--- config.mk ---
export PLATFORM = asap7
export DESIGN_NAME = mem_arbiter
export DESIGN_NICKNAME = d
export VERILOG_FILES = /design/src/rtl/mem_arbiter.sv
export SDC_FILE = /design/constraint.sdc
export NUM_CORES = 1
export LEC_CHECK = 0
export ABC_AREA = 1
export BUFFER_PORTS_ARGS = -buffer_cell BUFx2_ASAP7_75t_R
export CAP_MARGIN = 20
export CORE_AREA = 1 1 9.8 10
export CORNER = WC
export DETAILED_ROUTE_END_ITERATION = 6
export DIE_AREA = 0 0 10.8 11
export HOLD_SLACK_MARGIN = 2.0
export PLACE_DENSITY_LB_ADDON = 0.3
export SLEW_MARGIN = 0
export SYNTH_ARGS = -nofsm -noshare
export SYNTH_HDL_FRONTEND = slang
export SYNTH_SLANG_ARGS = --single-unit
--- constraint.sdc ---
# times in ps, capacitances in fF
create_clock -name clk -period 652 [get_ports clk]
set_input_delay 32.6 -clock clk [delete_from_list [all_inputs] [get_ports clk]]
set_output_delay 32.6 -clock clk [all_outputs]
set_load 2 [all_outputs]
--- src/rtl/mem_arbiter.sv ---
// Two-port (fetch/data) arbiter onto one shared synchronous memory port.
// Data has priority; a starvation counter forces a fetch grant after STARVE_MAX data wins.
module mem_arbiter #(
  parameter int STARVE_MAX = 4
) (
  input  logic        clk,
  input  logic        resetb,

  input  logic        im_req,
  input  logic [31:0] im_addr,
  output logic        im_gnt,
  output logic        im_rvalid,
  output logic [31:0] im_rdata,

  input  logic        dm_req,
  input  logic        dm_we,
  input  logic [3:0]  dm_be,
  input  logic [31:0] dm_addr,
  input  logic [31:0] dm_wdata,
  output logic        dm_gnt,
  output logic        dm_rvalid,
  output logic [31:0] dm_rdata,

  output logic        mem_en,
  output logic        mem_we,
  output logic [3:0]  mem_be,
  output logic [31:0] mem_addr,
  output logic [31:0] mem_wdata,
  input  logic [31:0] mem_rdata
);

  localparam int CW = (STARVE_MAX < 1) ? 1 : $clog2(STARVE_MAX + 1);
  localparam logic [CW-1:0] SMAX = CW'(STARVE_MAX);

  logic [CW-1:0] starve_cnt;
  logic          owner;
  logic          pend;
  logic          fetch_wins;

  always_comb begin
    fetch_wins = im_req && (!dm_req || (starve_cnt == SMAX));
    im_gnt     = !resetb && fetch_wins;
    dm_gnt     = !resetb && dm_req && !fetch_wins;
    mem_en     = im_gnt || dm_gnt;
    mem_we     = dm_gnt && dm_we;
    mem_be     = 4'b0000;
    mem_addr   = 32'h0;
    mem_wdata  = 32'h0;
    if (dm_gnt) begin
      mem_be    = dm_be;
      mem_addr  = dm_addr;
      mem_wdata = dm_wdata;
    end else if (im_gnt) begin
      mem_be    = 4'b1111;
      mem_addr  = im_addr;
    end
  end

  // Gating with resetb drops a response whose reset arrives right behind the grant.
  assign im_rvalid = pend && !owner && !resetb;
  assign dm_rvalid = pend &&  owner && !resetb;
  assign im_rdata  = mem_rdata;
  assign dm_rdata  = mem_rdata;

  always_ff @(posedge clk) begin
    if (resetb) begin
      starve_cnt <= '0;
      owner      <= 1'b0;
      pend       <= 1'b0;
    end else begin
      pend <= mem_en;
      if (mem_en) begin
        owner <= dm_gnt;
      end
      if (!im_req || im_gnt) begin
        starve_cnt <= '0;
      end else if (dm_gnt && (starve_cnt != SMAX)) begin
        starve_cnt <= starve_cnt + 1'b1;
      end
    end
  end

endmodule

==> results of run 1 <==
## path summary, 6_finish.rpt
kind	end	slack (ps)	cells after the start
worst max-delay path	mem_addr[7]	144	6
worst min-delay path	owner	15	2
worst max register to register	starve_cnt[2]	395	4
worst min register to register	owner	112	3
## cell usage in the layout, fill, tap and decap left out
cell type,Yosys,layout
NOR2x2,2,2
NOR2x1,2,2
AND3x1,2,2
AO21x1,1,1
INVx4,1,1
OAI21x1,37,37
INVx1,15,15
AOI21x1,6,6
XOR2x2,1,1
INVx2,1,1
AND2x2,1,1
NAND2x1,17,17
BUFx3,4,1
BUFx5,0,2
NAND3x1,34,34
OA21x2,33,33
NOR3x1,1,1
DFFHQNx1,5,5
BUFx2,71,185
NAND2x2,21,21
## state kept, by name, indices dropped and copies added, names as in the netlist
register / count
owner: 1
pend: 1
starve_cnt: 3
## logic make-up after synthesis
logic type      count (synthesis)  synth area share (%)
simple gates                   80                  37.2
flops                           5                  4.98
buf+inv                       104                  28.4
xor+xnor                        1                 0.548
compound gates                 77                  28.9
## metal layers
metal,vias up,global-route usage (%),wire length [µm]
M7,-,0,0
M6,0,1.07,10
M5,39,4.90,98
M4,155,3.47,115
M3,226,13.2,301
M2,1217,15.7,256
M1,1012,-,-
## where the power goes
group          internal, mW  switching [mW]  total [mW]
sequential          0.00745        0.000169     0.00763
clock               0.00477         0.00275     0.00753
combinational        0.0194          0.0213      0.0412
## Yosys cell counts
master	number
BUFx12f	2
NAND2x1	17
DFFHQNx1	5
NAND2x2	21
OAI21x1	37
NOR2x2	2
AOI21x1	6
XOR2x2	1
AND2x2	1
OA21x2	33
NOR2x1	2
NAND3x1	34
BUFx6f	10
NOR3x1	1
AND3x1	2
BUFx3	4
INVx4	1
INVx2	1
AO21x1	1
BUFx2	71
INVx1	15
## cell type report
| cell class | instances | area, µm² | share of cell area [%] |
|---|---|---|---|
| clock buffer | 4 | 0.292 | 0.777 |
| timing repair buffer | 184 | 13.5 | 36.0 |
| inverter | 17 | 0.802 | 2.14 |
| tap | 66 | 1.92 | 5.13 |
| sequential | 5 | 1.46 | 3.89 |
| multi-input combinational | 158 | 19.5 | 52.0 |
## critical path, delay by kind of cell (launching register included)
kind	cells	cell delay, ps
buf+inv	2	153
flops	1	103
simple gates	2	80
compound gates	2	73
==> summary.md, run 1 <==
| Metric | Value |
|---|---|
| Synth unique cells | `21` |
| Post-DRT Antenna Nets | `0` |
| First-pass GRT wire length | `1200 µm` |
| Final Hold Vio Count | `0` |
| Pre-antenna DRT Iters | `3` |
| Avg Cell Area, Syn | `0.110 µm²` |
| ANT cells | `0` |
| Post-place instance area | `37.2 µm²` |
| Hold_buf cts | `0` |
| Vias | `2649` |
| # rows | `33` |
| Synth Register Bits | `5` |
| H-tree Lvls | `1` |
| Total Wirelength | `782 µm` |
| Vias in the first global route | `2656` |
| Clock skew | `1.83 ps` |
| Worst-Margin Slew | `231 ps` |
| Slowest-stage cell, CP | `BUFx2` |
| Gp weighted congestion | `0.547` |
| Place WS | `200 ps` |
| Crit path kind | `reg -> out` |
| Power Density | `1500 nW/µm²` |
| CP startpoint | `starve_cnt[1]` |
| Gr usage total | `7.64%` |
| Root Driver | `BUFx2` |
| Pwr Total | `0.0563 mW` |
| Global route overflow | `0` |
| Layout cell share with drive strength beyond 1 | `67.4%` |
| Final Cycle Share | `77.9%` |
| CTS tree | `built` |
| Top-area cell type share of the netlist area | `18.6%` |
| Crit path cell chain | `AND2x2 > AOI21x1 > BUFx2 > OAI21x1 > NAND2x2 > BUFx2` |
| Synth area leader | `NAND3x1` |
| Synth warn | `1` |
| Setup tns final | `0 ps` |
| Syn nets | `404` |
| Fin worst setup slack | `144 ps` |
| RSZ-0062 raised after global routing | `false` |
| Status | `finished clean` |
| Hold path startpoint | `resetb` |
| Max-cap viol count | `0` |
| Total die area | `119 µm²` |
| Final Setup Violations | `0` |
| Setup Buffers After CTS | `0` |
| Worst-case clock buffer depth | `2` |
| Final hold slack | `15.2 ps` |
| CP Max Fanout | `33` |
| Count of boundary I/O pins | `275` |
| Post-Syn Area | `29.3 µm²` |
| Rel. slew slack | `27.7%` |
| Post-Syn Instances | `267` |
| Die height | `11 µm` |
| Leakage | `456 nW` |
| CP dominant cell by count | `BUFx2` |
| Vias per cell | `6.10` |
| Residual DRC | `0` |
| VDD IR max | `0.355 mV` |
| Starting Density | `37.6%` |
| Core outline area | `77.9 µm²` |
| Top area cells in the synthesized netlist | `NAND3x1 (19%), BUFx2 (18%), OAI21x1 (15%), OA21x2 (11%), NAND2x2 (10%)` |
| Cell Count, Final, Fillers Out | `434` |
| FMAX | `1.97 GHz` |
| Critical path arrival | `475 ps` |
| Fin area | `37.5 µm²` |
| TritonCTS Buffers | `3` |
| Gates resized, CTS repair | `0` |
| Final core utilization | `48.1%` |
| Worst hold path class | `in -> reg` |
| Worst path max stage delay | `118 ps` |
| Clock sink count | `5` |
| Critical Path End Type | `primary output` |
| Post-synthesis sequential area ratio | `4.98%` |
| RR Startpoint | `starve_cnt[1]` |
| Largest net degree at the start of global routing | `35` |
| Die W | `10.8 µm` |
| DPL Wire Length | `654 µm` |
| Slew Viols, Final | `0` |
| Critical Path Start Type | `flop` |
| FILL cells | `428` |
| DRT iter0 DRCs | `51` |
| Clock Pin Slew Worst Setup and Hold Paths | `18 ps` |
| Routed length per instance | `1.80 µm` |
| Clock Latency Late Sink | `51 ps` |
| Number of port buffers | `178` |
| Synth-to-Final Area Change | `28.1%` |
| Critical path required time | `619 ps` |
| Number of placed instances, taps included | `430` |
| Layout Nets | `506` |
| Crit path time final | `508 ps` |
(Power assumes the default switching activity.)
==> run 2: changes to the inputs <==
ABC_AREA = 0   (was 1)
CORE_AREA = 1 1 9.6 9.8   (was 1 1 9.8 10)
DIE_AREA = 0 0 10.6 10.8   (was 0 0 10.8 11)
clock period = 450 ps   (was 652 ps; I/O delays follow)
==> summary.md, run 2 <==
| Metric | Value |
|---|---|
| Clock skew | `2.09 ps` |
| Final Hold Vio Count | `0` |
| Slowest-stage cell, CP | `DFFHQNx1` |
| First-pass GRT wire length | `1030 µm` |
| CP startpoint | `starve_cnt[2]` |
| DRT iter0 DRCs | `95` |
| DPL Wire Length | `597 µm` |
| Rel. slew slack | `45.4%` |
| Crit path kind | `reg -> out` |
| Layout Nets | `428` |
| Post-Syn Area | `18.8 µm²` |
| Worst-Margin Slew | `175 ps` |
| Post-DRT Antenna Nets | `0` |
| Clock Latency Late Sink | `51 ps` |
| Worst path max stage delay | `102 ps` |
| Final Cycle Share | `93.7%` |
| Die W | `10.6 µm` |
| FMAX | `2.37 GHz` |
| Commonest cells post-synth | `BUFx2 (86), AND3x1 (37), AO33x2 (32)` |
| Worst R2R Setup Slack | `168 ps` |
| Syn nets | `330` |
| Vias in the first global route | `2180` |
| Count of boundary I/O pins | `275` |
| Setup tns final | `0 ps` |
| Slew Viols, Final | `0` |
| Final core utilization | `37.6%` |
| Leakage | `381 nW` |
| TritonCTS Buffers | `3` |
| Residual DRC | `0` |
| Final hold slack | `16.5 ps` |
| Pre-antenna DRT Iters | `4` |
| Largest net degree at the start of global routing | `40` |
| Starting Density | `25.5%` |
| Total Wirelength | `738 µm` |
| Place WS | `68.3 ps` |
| Post-synthesis sequential area ratio | `7.76%` |
| Leading cell type in the layout, fill and taps excluded | `BUFx2` |
| Main flop type after synthesis | `DFFHQNx1` |
| Synth warn | `1` |
| Synth-to-Final Area Change | `47.5%` |
| Core outline area | `73.7 µm²` |
| Vias per cell | `6.86` |
| CTS tree | `built` |
| Worst hold path class | `in -> reg` |
| Worst r2r path cells | `4` |
| Number of port buffers | `178` |
| Fin worst setup slack | `28.3 ps` |
| Layout cell share with drive strength beyond 1 | `79.7%` |
| Routed length per instance | `2.08 µm` |
| Regs by FF count | `starve_cnt x3, owner x1, pend x1` |
| Vias | `2428` |
| Largest register FFs | `3` |
| Avg Cell Area, Syn | `0.0973 µm²` |
| Clock Pin Slew Worst Setup and Hold Paths | `18 ps` |
| Synth area leader | `BUFx2` |
| Most flops, register | `starve_cnt` |
| Clock sink count | `5` |
| Post-Syn Instances | `193` |
| Hold_buf cts | `0` |
| Max-cap viol count | `0` |
| Final Setup Violations | `0` |
| End point of the critical path | `mem_addr[9]` |
| H-tree Lvls | `1` |
| Crit path time final | `422 ps` |
| Synth Register Bits | `5` |
| Commonest cells after routing, fill and taps aside | `BUFx2 (184), AND3x1 (37), AO33x2 (32)` |
| Worst-case clock buffer depth | `2` |
| RR Startpoint | `starve_cnt[0]` |
| Crit path cell chain | `INVx1 > AO31x2 > AO33x2 > BUFx2` |
| FILL cells | `406` |
| Critical Path End Type | `primary output` |
| Power Density | `2270 nW/µm²` |
| RSZ-0062 raised after global routing | `false` |
| Cell with the most instances after synthesis | `BUFx2` |
| Total die area | `114 µm²` |
| ANT cells | `0` |
| Die height | `10.8 µm` |
| Global route overflow | `0` |
| Root Driver | `BUFx2` |
| Critical path arrival | `399 ps` |
| Critical Path Start Type | `flop` |
| VDD IR max | `0.401 mV` |
| Post-synthesis async set-or-reset flop share | `0%` |
| Critical path required time | `428 ps` |
| Setup Buffers After CTS | `0` |
| Pwr Total | `0.0628 mW` |
| Gates resized, CTS repair | `0` |
| Top-area cell type share of the netlist area | `33.4%` |
| CP Max Fanout | `37` |
| Gr usage total | `6.93%` |
| Reg2reg end | `starve_cnt[2]` |
| Synth unique cells | `17` |
| Top area cells in the synthesized netlist | `BUFx2 (33%), AO33x2 (25%), AND3x1 (17%), DFFHQNx1 (7.8%), AO32x1 (2.5%)` |
| # rows | `32` |
| Status | `finished clean` |
| Gp weighted congestion | `0.548` |
-- run 2: worst min path at each step --
stage / from / to / slack (ps) / cells past startpoint
final: dm_req / pend / 17 / 2
after global routing: dm_req / pend / 17 / 2
after CTS: dm_req / pend / 16 / 2
after detailed placement: mem_rdata[16] / dm_rdata[16] / 45 / 0
after global placement: mem_rdata[16] / dm_rdata[16] / 45 / 0
after floorplan: dm_req / pend / 40 / 1
-- run 2: layout make-up --
class                   instances  area (µm²)  share of cell area [%]
repair buffers                184        13.5                    48.8
multi-input cells              90        10.2                    37.0
clock buffers                   4       0.292                    1.05
flip-flops and latches          5        1.46                    5.26
well taps                      64        1.87                    6.74
inverters                       7       0.306                    1.11
-- run 2: cells by family (layout without fill, tap and decap cells) --
family          count (synthesis)  after routing  synth area share, %
compound gates                 43             43                 31.8
xor+xnor                        2              2                 1.71
flops                           5              5                 7.76
simple gates                   45             45                 21.0
buf+inv                        98            195                 37.7
-- run 2: power breakdown --
| group | switching [mW] | internal [mW] | total (mW) | leakage, nW |
|---|---|---|---|---|
| logic | 0.0169 | 0.0236 | 0.0408 | 363 |
| registers | 0.000293 | 0.0108 | 0.0111 | 13.7 |
| clock network | 0.00404 | 0.00691 | 0.0110 | 3.77 |
-- run 2: critical path, delay by kind of cell (launching register included) --
kind            cells  cell delay, ps
buf+inv             2              63
flops               1             102
compound gates      2             173
-- run 2: per-layer routing --
layer | part of all wire (%) | GRT usage, % | vias up | wire length [µm]
M6 | 2.2 | 1.59 | 0 | 16
M3 | 37 | 11.1 | 303 | 272
M5 | 14 | 4.91 | 43 | 105
M7 | 0 | 0 | - | 0
M1 | - | - | 863 | -
M2 | 29 | 14.6 | 1055 | 216
M4 | 17 | 2.96 | 164 | 127
-- run 2: metrics by stage --
stage / cells / area (µm²)
CTS: 353 / 27.6
floorplan: 193 / 18.8
global route: 354 / 27.7
global placement: 349 / 27.3
finish: 354 / 27.7
detailed placement: 349 / 27.3
==> run 3: changes to the inputs <==
CTS_BUF_LIST = BUFx4_ASAP7_75t_R   (was unset)
==> summary.md, run 3 (synthesis gave the netlist of run 2 again) <==
| Metric | Value |
|---|---|
| Status | `finished clean` |
| Worst-Margin Slew | `182 ps` |
| Layout cell share with drive strength beyond 1 | `79.7%` |
| CP Max Fanout | `37` |
| RSZ-0062 raised after global routing | `false` |
| Global route overflow | `0` |
| Core outline area | `73.7 µm²` |
| Regs by FF count | `starve_cnt x3, owner x1, pend x1` |
| FMAX | `2.30 GHz` |
| Root Driver | `BUFx4` |
| CTS tree | `built` |
| Clock skew | `0.922 ps` |
| Slowest-stage cell, CP | `DFFHQNx1` |
| Starting Density | `25.5%` |
| Largest net degree at the start of global routing | `40` |
| Synth-to-Final Area Change | `48.1%` |
| Hold_buf cts | `0` |
| Power Density | `2450 nW/µm²` |
| First-pass GRT wire length | `1040 µm` |
| Crit path cell chain | `INVx1 > AO31x2 > AO33x2 > BUFx2` |
| Leading cell type in the layout, fill and taps excluded | `BUFx2` |
| Critical Path Start Type | `flop` |
| Worst hold path class | `in -> reg` |
| Rel. slew slack | `43.2%` |
| Pre-antenna DRT Iters | `4` |
| # rows | `32` |
| Worst-case clock buffer depth | `2` |
| Post-DRT Antenna Nets | `0` |
| Setup tns final | `0 ps` |
| Clock sink count | `5` |
| Leakage | `384 nW` |
| Final Cycle Share | `96.7%` |
| Critical path required time | `428 ps` |
| Routed length per instance | `2.08 µm` |
| Slew Viols, Final | `0` |
| Vias per cell | `6.91` |
| Gates resized, CTS repair | `0` |
| Gr usage total | `6.94%` |
| Max-cap viol count | `0` |
| Place WS | `68.3 ps` |
| Final Hold Vio Count | `0` |
| Vias in the first global route | `2187` |
| Vias | `2447` |
| Crit path kind | `reg -> out` |
| Number of port buffers | `178` |
| Clock Latency Late Sink | `63 ps` |
| CP top delay family | `compound AO/OA/AOI/OAI gates` |
| Clock Pin Slew Worst Setup and Hold Paths | `17 ps` |
| Total Wirelength | `737 µm` |
| Die W | `10.6 µm` |
| H-tree Lvls | `1` |
| Most flops, register | `starve_cnt` |
| Critical Path End Type | `primary output` |
| Routed M4 length | `119 µm` |
| ANT cells | `0` |
| DPL Wire Length | `597 µm` |
| Crit path time final | `435 ps` |
| Worst path max stage delay | `101 ps` |
| DRT M2 WL | `222 µm` |
| Die height | `10.8 µm` |
| Fin worst setup slack | `14.6 ps` |
| Routed wl M3 | `274 µm` |
| VDD IR max | `0.473 mV` |
| Count of boundary I/O pins | `275` |
| DRT iter0 DRCs | `73` |
| Commonest cells after routing, fill and taps aside | `BUFx2 (180), AND3x1 (37), AO33x2 (32)` |
| DR top layer | `M6` |
| Layout Nets | `428` |
| TritonCTS Buffers | `3` |
| Final Setup Violations | `0` |
| Crit path buffers/inverters | `2` |
| Critical path arrival | `413 ps` |
| Largest register FFs | `3` |
| Gp weighted congestion | `0.548` |
| Total die area | `114 µm²` |
| Residual DRC | `0` |
run 3: path summary, 6_finish.rpt:
| path | from | depth (start not counted) | endpoint | slack (ps) |
|---|---|---|---|---|
| worst min register to register | owner | 3 | owner | 122 |
| worst max-delay path | starve_cnt[2] | 4 | mem_addr[11] | 15 |
| worst max register to register | starve_cnt[0] | 4 | starve_cnt[2] | 170 |
| worst min-delay path | dm_req | 2 | pend | 5 |
run 3: what timing repair did:
item	4_1_cts	5_1_grt
hold endpoints to repair	0	0
endpoints found under the setup margin	19	0
setup buffers	1	0
run 3: stage by stage:
stage	utilization, %	std cells	power, mW	hold WS, ps	area (µm²)
final	37.7	354	0.0683	4.95	27.8
after floorplan	-	193	0.0434	39.7	18.8
after detailed placement	37.1	349	0.0523	45.1	27.3
after CTS	37.7	354	0.0688	4.87	27.8
after global placement	37.1	349	0.0523	45.1	27.3
after global routing	37.7	354	0.0708	5.59	27.8
run 3: per-layer routing:
| layer | vias up | global-route usage, % |
|---|---|---|
| M1 | 863 | - |
| M2 | 1107 | 14.7 |
| M3 | 270 | 11.1 |
| M4 | 162 | 2.96 |
| M5 | 45 | 4.91 |
| M6 | 0 | 1.59 |
| M7 | - | 0 |
run 3: final cells by class:
cell class / instances / area (µm²)
Tap cell: 64 / 1.87
Timing Repair Buffer: 184 / 13.5
Clock buffer: 4 / 0.408
Fill cell: 402 / 45.9
Inverter: 7 / 0.306
Multi-Input combinational cell: 90 / 10.2
Sequential cell: 5 / 1.46
run 3: where the power goes:
part	internal (mW)	switching (mW)
Sequential	0.0108	0.000289
Clock	0.0123	0.00405
Combinational	0.0236	0.0169
Total	0.0467	0.0212
